**src/rtl/axi_rd_pkg.sv**
```systemverilog
// Shared types and constants for the AXI read arbiter slice.
package axi_rd_pkg;

  typedef enum logic [1:0] {
    ST_IDLE  = 2'd0,
    ST_ISSUE = 2'd1,
    ST_RESP  = 2'd2
  } arb_state_e;

  localparam logic [1:0] AXI_RESP_OKAY  = 2'b00;
  localparam logic [1:0] AXI_BURST_INCR = 2'b01;

  localparam logic [2:0] STR_16  = 3'd0;
  localparam logic [2:0] STR_32  = 3'd1;
  localparam logic [2:0] STR_64  = 3'd2;
  localparam logic [2:0] STR_128 = 3'd3;
  localparam logic [2:0] STR_256 = 3'd4;

  // Index of the final burst; a burst count of 0 means a single burst.
  function automatic logic [7:0] last_burst(input logic [7:0] arnum);
    return (arnum == 8'd0) ? 8'd0 : arnum - 8'd1;
  endfunction

endpackage

```
**src/rtl/axi_rd_arb_if.sv**
```systemverilog
// Requester-side and AXI-read-side bus bundle for axi_rd_arb.
interface axi_rd_arb_if #(
  parameter int NUM_REQ      = 2,
  parameter int ARADDR_WIDTH = 10,
  parameter int RDATA_WIDTH  = 64
);
  logic [NUM_REQ-1:0]              req_arvld;
  logic [NUM_REQ*ARADDR_WIDTH-1:0] req_araddr;
  logic [NUM_REQ*8-1:0]            req_arlen;
  logic [NUM_REQ*3-1:0]            req_arsize;
  logic [NUM_REQ*2-1:0]            req_arburst;
  logic [NUM_REQ*3-1:0]            req_arstr;
  logic [NUM_REQ*8-1:0]            req_arnum;
  logic [NUM_REQ-1:0]              req_arrdy;
  logic [NUM_REQ-1:0]              req_rvld;
  logic [RDATA_WIDTH-1:0]          req_rdata;
  logic [1:0]                      req_rresp;
  logic                            req_rlast;
  logic [NUM_REQ-1:0]              req_rrdy;

  logic                    lsu_axi_arvld;
  logic [ARADDR_WIDTH-1:0] lsu_axi_araddr;
  logic [7:0]              lsu_axi_arlen;
  logic [2:0]              lsu_axi_arsize;
  logic [1:0]              lsu_axi_arburst;
  logic [2:0]              lsu_axi_arstr;
  logic [7:0]              lsu_axi_arnum;
  logic [7:0]              lsu_axi_arid;
  logic                    axi_lsu_arrdy;
  logic                    axi_lsu_rvld;
  logic [RDATA_WIDTH-1:0]  axi_lsu_rdata;
  logic [1:0]              axi_lsu_rresp;
  logic                    axi_lsu_rlast;
  logic                    lsu_axi_rrdy;

  modport slave (
    input  req_arvld, req_araddr, req_arlen, req_arsize, req_arburst, req_arstr,
           req_arnum, req_rrdy, axi_lsu_arrdy, axi_lsu_rvld, axi_lsu_rdata,
           axi_lsu_rresp, axi_lsu_rlast,
    output req_arrdy, req_rvld, req_rdata, req_rresp, req_rlast, lsu_axi_arvld,
           lsu_axi_araddr, lsu_axi_arlen, lsu_axi_arsize, lsu_axi_arburst,
           lsu_axi_arstr, lsu_axi_arnum, lsu_axi_arid, lsu_axi_rrdy
  );

  modport master (
    output req_arvld, req_araddr, req_arlen, req_arsize, req_arburst, req_arstr,
           req_arnum, req_rrdy, axi_lsu_arrdy, axi_lsu_rvld, axi_lsu_rdata,
           axi_lsu_rresp, axi_lsu_rlast,
    input  req_arrdy, req_rvld, req_rdata, req_rresp, req_rlast, lsu_axi_arvld,
           lsu_axi_araddr, lsu_axi_arlen, lsu_axi_arsize, lsu_axi_arburst,
           lsu_axi_arstr, lsu_axi_arnum, lsu_axi_arid, lsu_axi_rrdy
  );
endinterface

```
**src/rtl/axi_rd_arb_rr_arb.sv**
```systemverilog
// Combinational round-robin pick: first request strictly after ptr, wrapping.
module rr_arb #(
  parameter int NUM_REQ   = 2,
  parameter int REQ_IDX_W = 1
) (
  input  logic [NUM_REQ-1:0]   req,
  input  logic [REQ_IDX_W-1:0] ptr,
  output logic [NUM_REQ-1:0]   gnt,
  output logic [REQ_IDX_W-1:0] idx,
  output logic                 vld
);
  int unsigned          cand;
  logic [REQ_IDX_W-1:0] cidx;

  always_comb begin
    gnt  = '0;
    idx  = '0;
    vld  = 1'b0;
    cand = 0;
    cidx = '0;
    for (int unsigned k = 1; k <= NUM_REQ; k++) begin
      cand = (32'(ptr) + k) % NUM_REQ;
      cidx = REQ_IDX_W'(cand);
      if (!vld && req[cidx]) begin
        vld       = 1'b1;
        gnt[cidx] = 1'b1;
        idx       = cidx;
      end
    end
  end
endmodule

```
**src/rtl/axi_rd_arb.sv**
```systemverilog
// Round-robin owner of the single AXI read interface; holds the grant for a
// whole strided load (AR issue plus every response burst).
module axi_rd_arb
  import axi_rd_pkg::*;
#(
  parameter int NUM_REQ      = 2,
  parameter int REQ_IDX_W    = 1,
  parameter int ARADDR_WIDTH = 10,
  parameter int RDATA_WIDTH  = 64
) (
  input  logic               clk,
  input  logic               rst_n,
  axi_rd_arb_if.slave        bus,
  output logic               arb_busy,
  output logic [NUM_REQ-1:0] arb_owner,
  output logic               arb_err
);
  arb_state_e           state;
  logic [REQ_IDX_W-1:0] rr_ptr;
  logic [REQ_IDX_W-1:0] owner_idx;
  logic [REQ_IDX_W-1:0] pick_idx;
  logic [NUM_REQ-1:0]   pick_gnt;
  logic                 pick_vld;
  logic                 in_resp;
  logic                 rrdy;
  logic                 beat;
  logic [7:0]           bcnt;

  rr_arb #(.NUM_REQ(NUM_REQ), .REQ_IDX_W(REQ_IDX_W)) u_rr_arb (
    .req (bus.req_arvld),
    .ptr (rr_ptr),
    .gnt (pick_gnt),
    .idx (pick_idx),
    .vld (pick_vld)
  );

  // Accept pulse is gated by rst_n so requesters see nothing while in reset.
  always_comb begin
    in_resp          = (state == ST_RESP);
    rrdy             = in_resp & bus.req_rrdy[owner_idx];
    beat             = rrdy & bus.axi_lsu_rvld;
    bus.lsu_axi_rrdy = rrdy;
    bus.req_arrdy    = (rst_n && state == ST_IDLE) ? pick_gnt : '0;
    bus.req_rvld     = in_resp ? (arb_owner & {NUM_REQ{bus.axi_lsu_rvld}}) : '0;
    bus.req_rdata    = in_resp ? bus.axi_lsu_rdata : '0;
    bus.req_rresp    = in_resp ? bus.axi_lsu_rresp : '0;
    bus.req_rlast    = in_resp & bus.axi_lsu_rlast;
  end

  assign arb_busy = (state != ST_IDLE);

  always_ff @(posedge clk or negedge rst_n) begin
    if (!rst_n) begin
      state               <= ST_IDLE;
      rr_ptr              <= REQ_IDX_W'(NUM_REQ - 1);
      owner_idx           <= '0;
      arb_owner           <= '0;
      bcnt                <= '0;
      arb_err             <= 1'b0;
      bus.lsu_axi_arvld   <= 1'b0;
      bus.lsu_axi_araddr  <= '0;
      bus.lsu_axi_arlen   <= '0;
      bus.lsu_axi_arsize  <= '0;
      bus.lsu_axi_arburst <= '0;
      bus.lsu_axi_arstr   <= '0;
      bus.lsu_axi_arnum   <= '0;
      bus.lsu_axi_arid    <= '0;
    end else begin
      if (beat && bus.axi_lsu_rresp != AXI_RESP_OKAY) begin
        arb_err <= 1'b1;
      end
      case (state)
        ST_IDLE: begin
          if (pick_vld) begin
            bus.lsu_axi_arvld   <= 1'b1;
            bus.lsu_axi_araddr  <= bus.req_araddr[pick_idx*ARADDR_WIDTH +: ARADDR_WIDTH];
            bus.lsu_axi_arlen   <= bus.req_arlen[pick_idx*8 +: 8];
            bus.lsu_axi_arsize  <= bus.req_arsize[pick_idx*3 +: 3];
            bus.lsu_axi_arburst <= bus.req_arburst[pick_idx*2 +: 2];
            bus.lsu_axi_arstr   <= bus.req_arstr[pick_idx*3 +: 3];
            bus.lsu_axi_arnum   <= bus.req_arnum[pick_idx*8 +: 8];
            bus.lsu_axi_arid    <= 8'(pick_idx);
            rr_ptr              <= pick_idx;
            owner_idx           <= pick_idx;
            arb_owner           <= pick_gnt;
            bcnt                <= '0;
            state               <= ST_ISSUE;
          end
        end
        ST_ISSUE: begin
          if (bus.axi_lsu_arrdy) begin
            bus.lsu_axi_arvld <= 1'b0;
            state             <= ST_RESP;
          end
        end
        ST_RESP: begin
          if (beat && bus.axi_lsu_rlast) begin
            bcnt <= bcnt + 8'd1;
            if (bcnt == last_burst(bus.lsu_axi_arnum)) begin
              arb_owner <= '0;
              state     <= ST_IDLE;
            end
          end
        end
        default: state <= ST_IDLE;
      endcase
    end
  end
endmodule
```
**src/flat_wrapper.sv**
```systemverilog
// flat-port wrapper written by rule: the top's interface ports become plain ports
module axi_rd_arb_flat import axi_rd_pkg::*;
#(
  parameter int NUM_REQ      = 2,
  parameter int REQ_IDX_W    = 1,
  parameter int ARADDR_WIDTH = 10,
  parameter int RDATA_WIDTH  = 64
)
  (clk, rst_n, arb_busy, arb_owner, arb_err, bus_req_arvld, bus_req_araddr, bus_req_arlen, bus_req_arsize, bus_req_arburst, bus_req_arstr, bus_req_arnum, bus_req_rrdy, bus_axi_lsu_arrdy, bus_axi_lsu_rvld, bus_axi_lsu_rdata, bus_axi_lsu_rresp, bus_axi_lsu_rlast, bus_req_arrdy, bus_req_rvld, bus_req_rdata, bus_req_rresp, bus_req_rlast, bus_lsu_axi_arvld, bus_lsu_axi_araddr, bus_lsu_axi_arlen, bus_lsu_axi_arsize, bus_lsu_axi_arburst, bus_lsu_axi_arstr, bus_lsu_axi_arnum, bus_lsu_axi_arid, bus_lsu_axi_rrdy);
  axi_rd_arb_if #(.NUM_REQ(NUM_REQ), .ARADDR_WIDTH(ARADDR_WIDTH), .RDATA_WIDTH(RDATA_WIDTH)) bus_i ();
  input  logic clk;
  input  logic rst_n;
  output logic arb_busy;
  output logic [NUM_REQ-1:0] arb_owner;
  output logic arb_err;
  input wire logic [$bits(bus_i.req_arvld)-1:0] bus_req_arvld;
  input wire logic [$bits(bus_i.req_araddr)-1:0] bus_req_araddr;
  input wire logic [$bits(bus_i.req_arlen)-1:0] bus_req_arlen;
  input wire logic [$bits(bus_i.req_arsize)-1:0] bus_req_arsize;
  input wire logic [$bits(bus_i.req_arburst)-1:0] bus_req_arburst;
  input wire logic [$bits(bus_i.req_arstr)-1:0] bus_req_arstr;
  input wire logic [$bits(bus_i.req_arnum)-1:0] bus_req_arnum;
  input wire logic [$bits(bus_i.req_rrdy)-1:0] bus_req_rrdy;
  input wire logic [$bits(bus_i.axi_lsu_arrdy)-1:0] bus_axi_lsu_arrdy;
  input wire logic [$bits(bus_i.axi_lsu_rvld)-1:0] bus_axi_lsu_rvld;
  input wire logic [$bits(bus_i.axi_lsu_rdata)-1:0] bus_axi_lsu_rdata;
  input wire logic [$bits(bus_i.axi_lsu_rresp)-1:0] bus_axi_lsu_rresp;
  input wire logic [$bits(bus_i.axi_lsu_rlast)-1:0] bus_axi_lsu_rlast;
  output wire logic [$bits(bus_i.req_arrdy)-1:0] bus_req_arrdy;
  output wire logic [$bits(bus_i.req_rvld)-1:0] bus_req_rvld;
  output wire logic [$bits(bus_i.req_rdata)-1:0] bus_req_rdata;
  output wire logic [$bits(bus_i.req_rresp)-1:0] bus_req_rresp;
  output wire logic [$bits(bus_i.req_rlast)-1:0] bus_req_rlast;
  output wire logic [$bits(bus_i.lsu_axi_arvld)-1:0] bus_lsu_axi_arvld;
  output wire logic [$bits(bus_i.lsu_axi_araddr)-1:0] bus_lsu_axi_araddr;
  output wire logic [$bits(bus_i.lsu_axi_arlen)-1:0] bus_lsu_axi_arlen;
  output wire logic [$bits(bus_i.lsu_axi_arsize)-1:0] bus_lsu_axi_arsize;
  output wire logic [$bits(bus_i.lsu_axi_arburst)-1:0] bus_lsu_axi_arburst;
  output wire logic [$bits(bus_i.lsu_axi_arstr)-1:0] bus_lsu_axi_arstr;
  output wire logic [$bits(bus_i.lsu_axi_arnum)-1:0] bus_lsu_axi_arnum;
  output wire logic [$bits(bus_i.lsu_axi_arid)-1:0] bus_lsu_axi_arid;
  output wire logic [$bits(bus_i.lsu_axi_rrdy)-1:0] bus_lsu_axi_rrdy;
  assign bus_i.req_arvld = bus_req_arvld;
  assign bus_i.req_araddr = bus_req_araddr;
  assign bus_i.req_arlen = bus_req_arlen;
  assign bus_i.req_arsize = bus_req_arsize;
  assign bus_i.req_arburst = bus_req_arburst;
  assign bus_i.req_arstr = bus_req_arstr;
  assign bus_i.req_arnum = bus_req_arnum;
  assign bus_i.req_rrdy = bus_req_rrdy;
  assign bus_i.axi_lsu_arrdy = bus_axi_lsu_arrdy;
  assign bus_i.axi_lsu_rvld = bus_axi_lsu_rvld;
  assign bus_i.axi_lsu_rdata = bus_axi_lsu_rdata;
  assign bus_i.axi_lsu_rresp = bus_axi_lsu_rresp;
  assign bus_i.axi_lsu_rlast = bus_axi_lsu_rlast;
  assign bus_req_arrdy = bus_i.req_arrdy;
  assign bus_req_rvld = bus_i.req_rvld;
  assign bus_req_rdata = bus_i.req_rdata;
  assign bus_req_rresp = bus_i.req_rresp;
  assign bus_req_rlast = bus_i.req_rlast;
  assign bus_lsu_axi_arvld = bus_i.lsu_axi_arvld;
  assign bus_lsu_axi_araddr = bus_i.lsu_axi_araddr;
  assign bus_lsu_axi_arlen = bus_i.lsu_axi_arlen;
  assign bus_lsu_axi_arsize = bus_i.lsu_axi_arsize;
  assign bus_lsu_axi_arburst = bus_i.lsu_axi_arburst;
  assign bus_lsu_axi_arstr = bus_i.lsu_axi_arstr;
  assign bus_lsu_axi_arnum = bus_i.lsu_axi_arnum;
  assign bus_lsu_axi_arid = bus_i.lsu_axi_arid;
  assign bus_lsu_axi_rrdy = bus_i.lsu_axi_rrdy;
  axi_rd_arb #(.NUM_REQ(NUM_REQ), .REQ_IDX_W(REQ_IDX_W), .ARADDR_WIDTH(ARADDR_WIDTH), .RDATA_WIDTH(RDATA_WIDTH)) u_core (.clk(clk), .rst_n(rst_n), .bus(bus_i), .arb_busy(arb_busy), .arb_owner(arb_owner), .arb_err(arb_err));
endmodule
```
**config.mk**
```make
export PLATFORM = asap7
export DESIGN_NAME = axi_rd_arb_flat
export DESIGN_NICKNAME = d
export VERILOG_FILES = /design/src/rtl/axi_rd_pkg.sv /design/src/rtl/axi_rd_arb_if.sv /design/src/rtl/axi_rd_arb_rr_arb.sv /design/src/rtl/axi_rd_arb.sv /design/src/flat_wrapper.sv
export SDC_FILE = /design/constraint.sdc
export NUM_CORES = 1
export LEC_CHECK = 0
export ABC_AREA = 1
export CORE_MARGIN = 0.75
export CORE_UTILIZATION = 31
export CORNER = BC
export CTS_CLUSTER_DIAMETER = 25
export DETAILED_ROUTE_END_ITERATION = 10
export DONT_BUFFER_PORTS = 1
export PLACE_DENSITY = 0.52
export REMOVE_ABC_BUFFERS = 1
export SLEW_MARGIN = 20
export SYNTH_ARGS = -nofsm -noshare
export SYNTH_HDL_FRONTEND = slang
export SYNTH_HIERARCHICAL = 1
export SYNTH_MINIMUM_KEEP_SIZE = 0
export SYNTH_SLANG_ARGS = --single-unit
```
**constraint.sdc**
```tcl
# times in ps, capacitances in fF
create_clock -name clk -period 280 [get_ports clk]
set_clock_uncertainty 20 [all_clocks]
set_input_delay 28 -clock clk [delete_from_list [all_inputs] [get_ports clk]]
set_output_delay 28 -clock clk [all_outputs]
set_load 1 [all_outputs]
```
# ---- Word-level counts from Yosys, hierarchy flattened
# Cells that the tools add are included.
dict set report op_classes {
  add_sub_neg 4
  n_mul 2
  magnitude_cmp 5
  n_eq_ne 7
  shift 6
  mux 34
  bitwise 5
  n_reduce_logical 18
}
# op n
set ops {}
lappend ops {{64-bit 2-to-1 mux} 1}
lappend ops {{16-bit by 5-bit indexed part select with 8-bit output} 2}
lappend ops {{8-bit 2-to-1 mux} 3}
lappend ops {{2-bit 2-to-1 mux} 10}
lappend ops {{20-bit by 6-bit indexed part select with 10-bit output} 1}
lappend ops {{8-bit case mux with 2 select lines} 1}
lappend ops {{1-bit 2-to-1 mux} 14}
lappend ops {{6-bit by 4-bit indexed part select with 3-bit output} 2}
lappend ops {{8-bit by 1-bit adder with 8-bit output, second input constant} 1}
lappend ops {{8-bit == test} 1}
lappend ops {{8-bit logical NOT} 1}
lappend ops {{4-bit AND reduction} 2}
lappend ops {{2-bit nonzero test} 4}
lappend ops {{8-bit by 1-bit subtractor with 8-bit output, second input constant} 1}
lappend ops {{1-bit logical AND} 6}
lappend ops {{1-bit by 2-bit less-than comparator with 1-bit output, second input constant} 3}
lappend ops {{2-bit != test, second input constant} 3}
lappend ops {{2-bit case mux with 3 select lines} 1}
lappend ops {{3-bit AND reduction} 2}
lappend ops {{1-bit by 3-bit multiplier with 4-bit output, second input constant} 1}
lappend ops {{2-bit case mux with 2 select lines} 1}
lappend ops {{4-bit by 3-bit indexed part select with 2-bit output} 1}
lappend ops {{1-bit AND} 3}
lappend ops {{1-bit by 2-bit multiplier with 3-bit output, second input constant} 1}
lappend ops {{12 further kinds} 15}
dict set report totals {
  regBits 50
  inputBits 143
  output_inout_bits 119
  elab_cells 94
}

# ---- Longest topological paths before layout
# Gate-level depths: netlist of run 1.
dict set report depth {
  depth_word 10
  mapped_depth 11
  ltp_nobuf 11
}

# ---- Modules after synthesis
# The synthesis of run 1 kept the hierarchy.
# mod n_inst cells_each area_each_um2 seq_area_each_um2
set by_module_without_submodules {}
lappend by_module_without_submodules {axi_rd_arb 1 462 54.281 18.954}
lappend by_module_without_submodules {rr_arb 1 7 0.656 0.000}

# ---- Least setup slack after synthesis of run 1
# Ideal clock, no wire load.
dict set report synth_path {
  kind {reg2reg}
  from {reg, netlist name u_core/bus.lsu_axi_arnum[0]}
  to {reg u_core.arb_owner[0]}
  setup_ps 15.3
  arrival_time_ps 208.2
  t_required_ps 244.7
  path_slack_ps 36.6
  path_stages_with_launch 11
  path_buffers 0
  period_less_slack_ps 243.4
  path_cell_list {DFFASRHQNx1 > NAND2x1 > NOR2x2 > NAND3x1 > NAND2x1 > XOR2x2 > NAND2x1 > NOR2x1 > NAND2x1 > AOI21x1 > OAI21x1}
}
dict set report synth_between {
  elab_chain_cells 5
  word_cells_on_any_way 6
  classes_between {add/sub (1); eq/ne (2); mux (1); reduce/logical (2)}
}
# item line
set synth_lines {}
lappend synth_lines {{8-bit by 1-bit subtractor with 8-bit output or 8-bit logical NOT (tied branches)} axi_rd_pkg.sv:21} ;# return (arnum == 8'd0) ? 8'd0 : arnum - 8'd1;
lappend synth_lines {{8-bit 2-to-1 mux (*)} axi_rd_pkg.sv:21}
lappend synth_lines {{8-bit == test (*)} axi_rd_arb.sv:99} ;# if (bcnt == last_burst(bus.lsu_axi_arnum)) begin
lappend synth_lines {{2-bit != test (no source line) (*)} n/a}
lappend synth_lines {{4-bit AND reduction (no source line) (*)} n/a}
lappend synth_lines {{to (signal assigned)} axi_rd_arb.sv:85} ;# arb_owner <= pick_gnt;
lappend synth_lines {{to (decl)} axi_rd_arb.sv:15} ;# output logic [NUM_REQ-1:0] arb_owner,
# Mark *: on every way between the ends. The rest lies on a longest branch, timed or not.
# A chain may end at the register's enable or synchronous reset.

# ---- Worst setup path in the final report of run 1
dict set report layout_path {
  from {reg, netlist name u_core/bus.lsu_axi_arnum[5]}
  to {reg u_core.arb_owner[0]}
}
dict set report layout_between {
  elab_chain_cells 5
  word_cells_on_any_way 6
  classes_between {add/sub (1); eq/ne (2); mux (1); reduce/logical (2)}
}
# item line
set layout_lines {}
lappend layout_lines {{8-bit by 1-bit subtractor with 8-bit output or 8-bit logical NOT (tied branches)} axi_rd_pkg.sv:21}
lappend layout_lines {{8-bit 2-to-1 mux (*)} axi_rd_pkg.sv:21}
lappend layout_lines {{8-bit == test (*)} axi_rd_arb.sv:99}
lappend layout_lines {{2-bit != test (no source line) (*)} n/a}
lappend layout_lines {{4-bit AND reduction (no source line) (*)} n/a}
# Marks and branches as above.

==> reports/qor.yml, run 1 <==
status: "finished clean"
dr.pass1.iters: 4
path_class: "flop to flop"
syn_area_um2: 54.9
fin_ws_ps: 17.6
ys_ff_latch: 50
drc_errors: 0
postRouteAntennaNets: 0
n_fill_cell: 886
core_area_um2: 176
regArea_um2: 19.0
finalSetupViolCount: 0
synth_area_leaders: "DFFASRHQNx1 (35%), AO21x1 (13%), AND3x1 (12%), NOR2x1 (7.5%), AND2x2 (5.9%)"
placed_cells: 589
final_util_pct: 38.7
rows: 49
cts-root-buf: "BUFx4"
grt_pass1_vias: 4434
reg2reg_depth: 12
min_period_ps: 262
grt_max_degree: 74
fin_crit_sh_pct: 93.7
synthCells: 469
port_buffers: 0
multiInputGateArea_um2: 30.0
grt_pass1_wl_um: 1960
worstPathArrival_ps: 276
syn2layout_area_growth_pct: 23.8
clock_sinks: 50
ir_drop_mv: 2.52
via_count: 4445
hold_path_class: "primary input to async pin"
synth_top_cell_by_area: "DFFASRHQNx1"
overflow: 0
dp_hpwl_um: 972
clk_path_buf_depth: 2
routabilityCongestion: 0.536
report.final.slew_viol_count: 0
clkLatencyLatePin_ps: 46
grt_usage_pct: 6.98
leakagePower_nw: 43.5
worstReg2RegStart: "u_core/bus.lsu_axi_arnum[5]"
dieArea_um2: 219
instances_no_fill: 720
final_common_cell: "BUFx2"
synth_top_area_share_pct: 34.5
nets: 764
hold_ws_ps: 0.681
avgSynthCellArea_um2: 0.117
viasPerCell: 6.17
pin_count: 262
crit_path_start_kind: "flop"
regToRegSetupSlack_ps: 18
drive_gt1_share_pct: 33.3
cap_violations: 0
hold_violations: 0
tightest_slew_ps: 227
finalWirelength_um: 1290
rsz0062_at_grt: "false"
first_iter_violations: 70
critPathMaxFanout: 4
initial_core_util_pct: 31.3
path_clk_slew_ps: 24
critical_path_required_ps: 293
fmax_mhz: 3810
yosysUniqueCellTypes: 25
ys_seq_area_share_pct: 34.5
pre_cts_ws_ps: 24.3
mostFrequentLayoutCells: "BUFx2 (123), AO21x1 (79), AND3x1 (75), INVx1 (61)"
yosysWarnings: 34
cts_buffers: 5
ctsHtreeMaxLevel: 2
dieHeight_um: 14.8
reg2reg_to: "u_core/arb_owner[0]"
end_kind: "flop"
power_density_nw_per_um2: 9880
n_antenna_cell: 0
relSlewSlack_pct: 29.2
cts_tree: "built"
die_width_um: 14.8
routedWlPerCell_um: 1.79
cts_setup_buffers: 0
==> critical path, stage by stage (launching register included) <==
cell and delay (ps):
DFFASRHQNx1 57, NAND2x1 25, INVx1 23, NAND3x1 26
INVx1 11, OAI21x1 10, NAND2x1 8, NAND2x1 9
NOR2x1 10, NAND2x1 12, AOI21x1 12, OAI21x1 10
BUFx2 14
==> worst max path at each step <==
| stage | start | end | slack, ps | cells after the start |
|---|---|---|---|---|
| floorplan | u_core/state[0] | u_core/bcnt[3] | -277 | 7 |
| global placement | u_core/bus.lsu_axi_arnum[0] | u_core/arb_owner[1] | 29 | 10 |
| detailed placement | u_core/bus.lsu_axi_arnum[1] | u_core/arb_owner[1] | 24 | 10 |
| CTS | u_core/bus.lsu_axi_arnum[1] | u_core/arb_owner[0] | 7 | 11 |
| global route | u_core/bus.lsu_axi_arnum[0] | u_core/arb_owner[0] | 8 | 11 |
| finish | u_core/bus.lsu_axi_arnum[5] | u_core/arb_owner[0] | 18 | 12 |
==> final cells by class <==
cell class | count | share of cell area, %
Clock inverter | 3 | 0.729
Multi-Input combinational cell | 312 | 44.1
Tap cell | 98 | 4.20
Inverter | 64 | 4.29
Sequential cell | 50 | 27.9
Clock buffer | 5 | 0.750
Timing Repair Buffer | 131 | 14.4
Tie cell | 57 | 3.67
==> Yosys cell counts <==
cell type / count
AND2x2: 37
AND2x4: 2
AND3x1: 76
AO21x1: 79
AOI21x1: 10
BUFx2: 40
BUFx6f: 1
DFFASRHQNx1: 50
INVx1: 61
INVx3: 1
INVx4: 2
NAND2x1: 19
NAND2x2: 4
NAND3x1: 6
NOR2x1: 47
NOR2x2: 4
NOR3x1: 1
OA211x2: 1
OA21x2: 2
OAI21x1: 10
OR2x2: 1
OR4x1: 1
TIEHIx1: 1
TIELOx1: 1
XOR2x2: 12
==> kinds of logic (layout without fill, tap and decap cells) <==
group,count (synthesis),count (layout),share of synthesized area [%]
compound gates,102,102,17.4
buf+inv,105,203,10.9
other cells,2,57,0.159
flops,50,50,34.5
simple gates,198,198,33.5
xor+xnor,12,12,3.50
==> registers in the layout (all words and copies together) (netlist names) <==
name	flops
u_core/arb_owner	2
u_core/bus.lsu_axi_araddr	10
u_core/state	2
u_core/bus.lsu_axi_arnum	8
u_core/bus.lsu_axi_arburst	2
u_core/bus.lsu_axi_arstr	3
u_core/bus.lsu_axi_arvld	1
u_core/rr_ptr	1
u_core/bus.lsu_axi_arlen	8
u_core/bcnt	8
u_core/bus.lsu_axi_arsize	3
u_core/owner_idx	1
u_core/arb_err	1
==> power by group <==
group / switching, mW / leakage [nW] / internal [mW]
clock: 0.102 / 0.605 / 0.0515
sequential: 0.0310 / 6.28 / 0.257
combinational: 0.101 / 36.7 / 0.129
total: 0.234 / 43.5 / 0.438
==> routing by layer <==
metal / up-vias / global-route usage (%) / routed length, um
M7: - / 0 / 0
M6: 0 / 0 / 0
M5: 0 / 2.92 / 88
M4: 115 / 3.89 / 190
M3: 351 / 14.0 / 581
M2: 2245 / 13.4 / 427
M1: 1734 / - / -
==> metrics by stage <==
stage | setup TNS [ps] | power, mW | cell area [um^2]
after floorplan | -8989 | 0.471 | 54.3
after global placement | 0 | 0.486 | 58.0
after detailed placement | 0 | 0.488 | 58.0
after CTS | 0 | 0.678 | 67.7
after global routing | 0 | 0.698 | 68.0
final | 0 | 0.672 | 68.0
==> timing repair <==
action	in CTS	in global routing
endpoints found under the hold margin	99	1
hold buffers	120	3
gates resized for setup	0	1
endpoints found under the setup margin	0	1
No activity file was read; power rests on OpenSTA's default activity.
==> run 2: changes to the inputs <==
--- a/config.mk
+++ b/config.mk
@@ -6,13 +6,13 @@
 export NUM_CORES = 1
 export LEC_CHECK = 0
 export ABC_AREA = 1
+export BUFFER_PORTS_ARGS = -buffer_cell BUFx3_ASAP7_75t_R
 export CORE_MARGIN = 0.75
 export CORE_UTILIZATION = 31
 export CORNER = BC
 export CTS_CLUSTER_DIAMETER = 25
 export DETAILED_ROUTE_END_ITERATION = 10
-export DONT_BUFFER_PORTS = 1
-export PLACE_DENSITY = 0.52
+export PLACE_DENSITY = 0.58
 export REMOVE_ABC_BUFFERS = 1
 export SLEW_MARGIN = 20
 export SYNTH_ARGS = -nofsm -noshare
==> run 2 against run 1 <==
Die area did not move. Sequential power barely moved. Sequential share of layout area fell by 6.7 points. First-iteration DRC count rose by 17%. Design area rose by 32%. Setup slack got worse by 8.6 ps. Final cell count rose by 35%. Combinational power rose by 45%. Wire length rose by 25%. Hold slack improved by 1.0 ps. Register-to-register slack improved by 3 ps. Core utilization rose by 12 points. Critical endpoint is now bus_req_rdata[0].
==> reports/qor.yml, run 2 (synthesis results as in run 1) <==
cts_resized: 0  # unchanged
rows: 49  # unchanged
first_iter_violations: 82  # was 70
syn2layout_area_growth_pct: 63.1  # was 23.8%
crit_slowest_cell: "DFFASRHQNx1"  # unchanged
status: "finished clean"  # unchanged
via_count: 5509  # was 4,445
dr.pass1.iters: 4  # unchanged
grt_pass1_vias: 5453  # was 4,434
hold_path_class: "primary input to flop"  # was primary input to async pin
routedWlPerCell_um: 1.66  # was 1.79 um
core_area_um2: 176  # unchanged
dieHeight_um: 14.8  # unchanged
hold_ws_ps: 1.72  # was 0.681 ps
clock_sinks: 50  # unchanged
fmax_mhz: 3690  # was 3810 MHz
ctsHtreeMaxLevel: 2  # unchanged
initial_core_util_pct: 31.3  # unchanged
viasPerCell: 5.68  # was 6.17
relSlewSlack_pct: 58.8  # was 29.2%
cts_tree: "built"  # unchanged
rsz0062_at_grt: "false"  # unchanged
dieArea_um2: 219  # unchanged
finalSetupTns_ps: 0  # unchanged
placed_cells: 844  # was 589
power_density_nw_per_um2: 8610  # was 9880 nW/um^2
worstPathArrival_ps: 223  # was 276 ps
drc_errors: 0  # unchanged
critical_path_required_ps: 232  # was 293 ps
grt_usage_pct: 8.83  # was 6.98%
critPathMaxFanout: 69  # was 4
finalWirelength_um: 1610  # was 1290 um
cp_common_cell: "BUFx3"  # was NAND2x1
m3_length_um: 768  # was 581 um
wl_m4_um: 210  # was 190 um
critical-path-max-stage-delay_ps: 56  # was 57 ps
tightest_slew_ps: 132  # was 227 ps
total_power_mw: 0.772  # was 0.672 mW
die_width_um: 14.8  # unchanged
path_class: "flop to output pin"  # was flop to flop
mostFrequentLayoutCells: "BUFx3 (262), BUFx2 (118), AO21x1 (79), AND3x1 (75), INVx1 (61)"  # was BUFx2 (123), AO21x1 (79), AND3x1 (75), INVx1 (61)
drive_gt1_share_pct: 52.3  # was 33.3%
regToRegSetupSlack_ps: 21  # was 18 ps
overflow: 0  # unchanged
clkLatencyLatePin_ps: 45  # was 46 ps
clk_path_buf_depth: 2  # unchanged
ir_drop_mv: 2.70  # was 2.52 mV
leakagePower_nw: 61.1  # was 43.5 nW
nets: 1014  # was 764
crit_path_start_kind: "flop"  # unchanged
min_period_ps: 271  # was 262 ps
grt_max_degree: 74  # unchanged
hold_violations: 0  # unchanged
path_clk_slew_ps: 23  # was 24 ps
largest_reg_flops: 10  # unchanged
routabilityCongestion: 0.571  # was 0.536
final_common_cell: "BUFx3"  # was BUFx2
postRouteAntennaNets: 0  # unchanged
dp_hpwl_um: 1260  # was 972 um
port_buffers: 254  # was 0
pin_count: 262  # unchanged
final_util_pct: 51.0  # was 38.7%
cap_violations: 0  # unchanged
instances_no_fill: 970  # was 720
fin_crit_sh_pct: 96.8  # was 93.7%
crit_path_cell_trace: "BUFx3, AND3x1, BUFx3"  # was NAND2x1, INVx1, NAND3x1, INVx1, OAI21x1, NAND2x1, NAND2x1, NOR2x1, NAND2x1, AOI21x1, OAI21x1, BUFx2
regMostFlops: "u_core/bus.lsu_axi_araddr"  # unchanged
cts-root-buf: "BUFx4"  # unchanged
report.final.slew_viol_count: 0  # unchanged
grt_pass1_wl_um: 2490  # was 1960 um
finalSetupViolCount: 0  # unchanged
cts_buffers: 5  # unchanged
n_antenna_cell: 0  # unchanged
end_kind: "output pin"  # was flop
m2_length_um: 555  # was 427 um
run 2: changes by cell type in the layout (fill, tap and decap cells not counted):
cell / change
BUFx2: -5
CKINVDCx5p33: -1
INVx5: +2
BUFx6f: -1
INVx3: +1
NAND2x1: +1
NAND2x2: -1
BUFx3: +256
INVx4: -2
run 2: worst max-delay path, delay by kind of cell, from the launching register on:
| kind | cells | cell delay [ps] |
|---|---|---|
| buf+inv | 2 | 67 |
| flops | 1 | 56 |
| simple gates | 1 | 33 |
run 2: final timing paths:
kind,from,endpoint,depth (start not counted)
setup / recovery,u_core/state[0],bus_req_rdata[0],3
hold / removal,bus_axi_lsu_arrdy,u_core/state[0],5
setup reg to reg,u_core/bus.lsu_axi_arnum[0],u_core/arb_owner[1],11
hold reg to reg,u_core/arb_owner[1],u_core/arb_owner[1],1
max in group asynchronous,rst_n,u_core/rr_ptr,5
min in group asynchronous,rst_n,u_core/bus.lsu_axi_arlen[6],5
run 2: timing repair:
item                      4_1_cts  5_1_grt
setup buffers                   0        0
hold endpoints to repair       49        0
hold buffers                  118        0
run 2: power by group:
part           internal, mW  switching [mW]
clock                0.0514          0.0999
combinational         0.210           0.123
sequential            0.257          0.0310
total                 0.518           0.254
run 2: through the flow:
stage / area, um^2 / worst slack, ps
after detailed placement: 80.2 / 24.9
after CTS: 89.6 / 7.48
after global placement: 80.2 / 28.1
after global routing: 89.6 / 4.54
after floorplan: 54.3 / -277
final: 89.6 / 9.07
run 2: area by class of cell:
class,instances,area [um^2]
Inverter,64,2.92
Sequential cell,50,19.0
Timing Repair Buffer,381,31.7
Tie cell,57,2.49
Clock inverter,3,0.277
Multi-Input combinational cell,312,29.9
Clock buffer,5,0.510
Fill cell,902,86.1
Tap cell,98,2.86
run 2: routing by layer:
layer	up-vias	part of all wire (%)	global-route usage (%)
M4	102	13	3.78
M3	374	48	18.5
M5	0	4.5	2.94
M7	-	0	0
M1	2234	-	-
M6	0	0	0
M2	2799	35	17.8
==> run 3: changes to the inputs <==
--- a/config.mk
+++ b/config.mk
@@ -5,13 +5,13 @@
 export SDC_FILE = /design/constraint.sdc
 export NUM_CORES = 1
 export LEC_CHECK = 0
-export ABC_AREA = 1
 export BUFFER_PORTS_ARGS = -buffer_cell BUFx3_ASAP7_75t_R
 export CORE_MARGIN = 0.75
 export CORE_UTILIZATION = 31
 export CORNER = BC
-export CTS_CLUSTER_DIAMETER = 25
+export CTS_CLUSTER_DIAMETER = 8
 export DETAILED_ROUTE_END_ITERATION = 10
+export MAX_ROUTING_LAYER = M5
 export PLACE_DENSITY = 0.58
 export REMOVE_ABC_BUFFERS = 1
 export SLEW_MARGIN = 20
==> run 3 against run 2 <==
Core utilization is 1.7 points higher. Sequential power is 100% higher. Power grew to 2.9 times the previous value. Clock-buffer cell count is 1 higher. Fmax is 1.9% lower. Design area is 0.75% higher. Register-to-register slack worse by 2 ps. Critical path depth is 2 higher. Critical path type unchanged. Critical endpoint is now bus_req_rresp[1].
==> reports/qor.yml, run 3 <==
status: "finished clean"  # unchanged
clk_path_buf_depth: 2  # unchanged
multiInputGateArea_um2: 27.9  # was 29.9 um^2
drc_errors: 0  # unchanged
end_kind: "output pin"  # unchanged
total_power_mw: 2.22  # was 0.772 mW
final_common_cell: "BUFx3"  # unchanged
ys_async_sr_fraction_pct: 100  # unchanged
core_area_um2: 171  # was 176 um^2
path_clk_slew_ps: 21  # was 23 ps
rsz0062_at_grt: "false"  # unchanged
crit_start: "u_core/state[1]"  # was u_core/state[0]
cap_violations: 0  # unchanged
syn_area_um2: 54.4  # was 54.9 um^2
mostFrequentLayoutCells: "BUFx3 (260), BUFx2 (147), INVx1 (80), AND3x1 (76)"  # was BUFx3 (262), BUFx2 (118), AO21x1 (79), AND3x1 (75), INVx1 (61)
largest_reg_flops: 10  # unchanged
critPathMaxFanout: 67  # was 69
via_count: 5754  # was 5,509
synthCells: 457  # was 469
hold_violations: 0  # unchanged
clkLatencyLatePin_ps: 44  # was 45 ps
path_buf_inv: 4  # was 2
pin_count: 262  # unchanged
critical_path_required_ps: 232  # about the same
yosysMostFrequentCell: "INVx1"  # was AO21x1
dieHeight_um: 14.7  # was 14.8 um
relSlewSlack_pct: 51.1  # was 58.8%
reg2reg_depth: 7  # was 11
fin_crit_sh_pct: 98.6  # was 96.8%
cts_buffers: 5  # unchanged
crit_path_cell_trace: "BUFx3, INVx1, BUFx4f, AND3x1, BUFx3"  # was BUFx3, AND3x1, BUFx3
path_class: "flop to output pin"  # unchanged
leakagePower_nw: 53.1  # was 61.1 nW
regArea_um2: 19.0  # unchanged
finalWirelength_um: 1650  # was 1610 um
hold_path_class: "primary input to flop"  # unchanged
avgSynthCellArea_um2: 0.119  # was 0.117 um^2
die_width_um: 14.7  # was 14.8 um
ir_drop_mv: 6.56  # was 2.70 mV
grt_pass1_wl_um: 2570  # was 2490 um
min_period_ps: 276  # was 271 ps
ctsHtreeMaxLevel: 2  # unchanged
n_antenna_cell: 0  # unchanged
place_area_um2: 78.9  # was 80.2 um^2
syn2layout_area_growth_pct: 66.0  # was 63.1%
synth_commonest_cells: "INVx1 (80), AND3x1 (76), DFFASRHQNx1 (50)"  # was AO21x1 (79), AND3x1 (76), INVx1 (61)
critical-path-max-stage-delay_ps: 47  # was 56 ps
worstPathArrival_ps: 228  # was 223 ps
n_fill_cell: 943  # was 902
crit_cells: 5  # was 3
crit_path_start_kind: "flop"  # unchanged
finalSetupTns_ps: 0  # unchanged
synth_top_cell_by_area: "DFFASRHQNx1"  # unchanged
cpLargestDelayFamily: "buffers and inverters"  # unchanged
initial_core_util_pct: 31.7  # was 31.3%
synth_flop_cell: "DFFASRHQNx1"  # unchanged
synth_top_area_share_pct: 34.9  # was 34.5%
ys_seq_area_share_pct: 34.9  # was 34.5%
yosysWarnings: 34  # unchanged
routabilityCongestion: 0.605  # was 0.571
port_buffers: 254  # unchanged
postRouteAntennaNets: 0  # unchanged
cts_tree: "built"  # unchanged
grt_max_degree: 74  # unchanged
hp-start: "bus_axi_lsu_rresp[0]"  # was bus_axi_lsu_arrdy
worstReg2RegStart: "u_core/state[0]"  # was u_core/bus.lsu_axi_arnum[0]
pre_cts_ws_ps: 41.7  # was 24.9 ps
finalSetupViolCount: 0  # unchanged
cts_setup_buffers: 0  # unchanged
hold_depth: 4  # was 5
cp_common_cell: "BUFx3"  # unchanged
regMostFlops: "u_core/bus.lsu_axi_araddr"  # unchanged
synth_area_leaders: "DFFASRHQNx1 (35%), AND3x1 (12%), AOI21x1 (8.6%), OA211x2 (8.2%), NAND2x1 (7.1%)"  # was DFFASRHQNx1 (35%), AO21x1 (13%), AND3x1 (12%), NOR2x1 (7.5%), AND2x2 (5.9%)
clock_sinks: 50  # unchanged
nets: 1021  # was 1,014
drive_gt1_share_pct: 55.1  # was 52.3%
ys_ff_latch: 50  # unchanged
design_area_um2: 90.3  # was 89.6 um^2
viasPerCell: 5.91  # was 5.68
report.final.slew_viol_count: 0  # unchanged
grt_pass1_vias: 5693  # was 5,453
dr.pass1.iters: 4  # unchanged
cts-root-buf: "BUFx4"  # unchanged
crit_slowest_cell: "DFFASRHQNx1"  # unchanged
first_iter_violations: 161  # was 82
dp_hpwl_um: 1250  # was 1260 um
power_density_nw_per_um2: 24600  # was 8610 nW/um^2
yosysUniqueCellTypes: 35  # was 25
tightest_slew_ps: 157  # was 132 ps
rows: 48  # was 49
fmax_mhz: 3620  # was 3690 MHz
routedWlPerCell_um: 1.69  # was 1.66 um
overflow: 0  # unchanged
fin_ws_ps: 3.90  # was 9.07 ps
grt_usage_pct: 11.8  # was 8.83%
dieArea_um2: 217  # was 219 um^2
-- run 3: cell count changes after synthesis, moves of 6 or more --
| cell | before | now |
|---|---|---|
| OA211x2 | 1 | 38 |
| AO21x1 | 79 | 11 |
| AOI21x1 | 10 | 40 |
| AND4x1 | 0 | 6 |
| XNOR2x2 | 0 | 6 |
| INVx1 | 61 | 80 |
| OR3x1 | 0 | 8 |
| NAND2x1 | 19 | 44 |
| XOR2x2 | 12 | 3 |
| NOR2x1 | 47 | 7 |
| AND2x2 | 37 | 6 |
-- run 3: worst reg2reg max path: stages (launching register included) --
cell and delay, ps:
DFFASRHQNx1 48, BUFx3 47, AND3x1 28, BUFx3 27, OA211x2 44, BUFx2 15, AOI21x1 8, BUFx2 14
-- run 3: worst paths after layout --
| kind | slack, ps | end |
|---|---|---|
| worst min register to register | 19 | u_core/rr_ptr |
| worst max-delay path | 4 | bus_req_rresp[1] |
| min in group asynchronous | 9 | u_core/bus.lsu_axi_araddr[4] |
| worst min-delay path | 2 | u_core/arb_err |
| worst max register to register | 19 | u_core/bus.lsu_axi_arsize[1] |
| max in group asynchronous | 196 | u_core/rr_ptr |
-- run 3: what timing repair did --
action | in CTS | in global routing
hold buffers | 146 | 0
gates resized for setup | 0 | 2
hold endpoints to repair | 61 | 0
setup endpoints to repair | 0 | 63
-- run 3: power by group --
part	total [mW]	leakage [nW]	internal, mW	switching (mW)
combinational	1.51	46.7	0.856	0.650
sequential	0.579	5.91	0.440	0.139
clock	0.140	0.489	0.0502	0.0898
-- run 3: per-layer routing --
metal  GRT usage (%)  vias up  part of all wire (%)  wire (um)
M1                 -     2287                     -          -
M2              19.0     2958                    35        571
M3              18.2      367                    46        754
M4              3.54      142                    11        177
M5              3.81        0                   8.7        144
M6                 -        0                     0          0
M7                 -        -                     0          0
-- run 3: cells by family after synthesis --
group           after synthesis  share of synthesized area (%)
flops                        50                           34.9
other cells                   2                          0.161
buf+inv                     132                           13.6
xor+xnor                      9                           2.65
simple gates                158                           26.4
compound gates              106                           22.3
-- run 3: through the flow --
step / std cells / hold slack (ps) / util, %
5_1_grt: 974 / 0.712 / 52.7
6_report: 974 / 1.73 / 52.7
4_1_cts: 974 / 0.631 / 52.6
3_5_place_dp: 821 / 15.0 / 46.0
3_3_place_gp: 821 / 14.7 / 46.0
2_1_floorplan: 462 / -17.8 / -
-- run 3: cell type report --
type | count | area share [%]
Timing Repair Buffer | 409 | 37.4
Clock inverter | 1 | 0.0969
Inverter | 82 | 4.01
Tie cell | 57 | 2.76
Tap cell | 96 | 3.10
Multi-Input combinational cell | 273 | 31.0
Clock buffer | 6 | 0.646
Sequential cell | 50 | 21.0
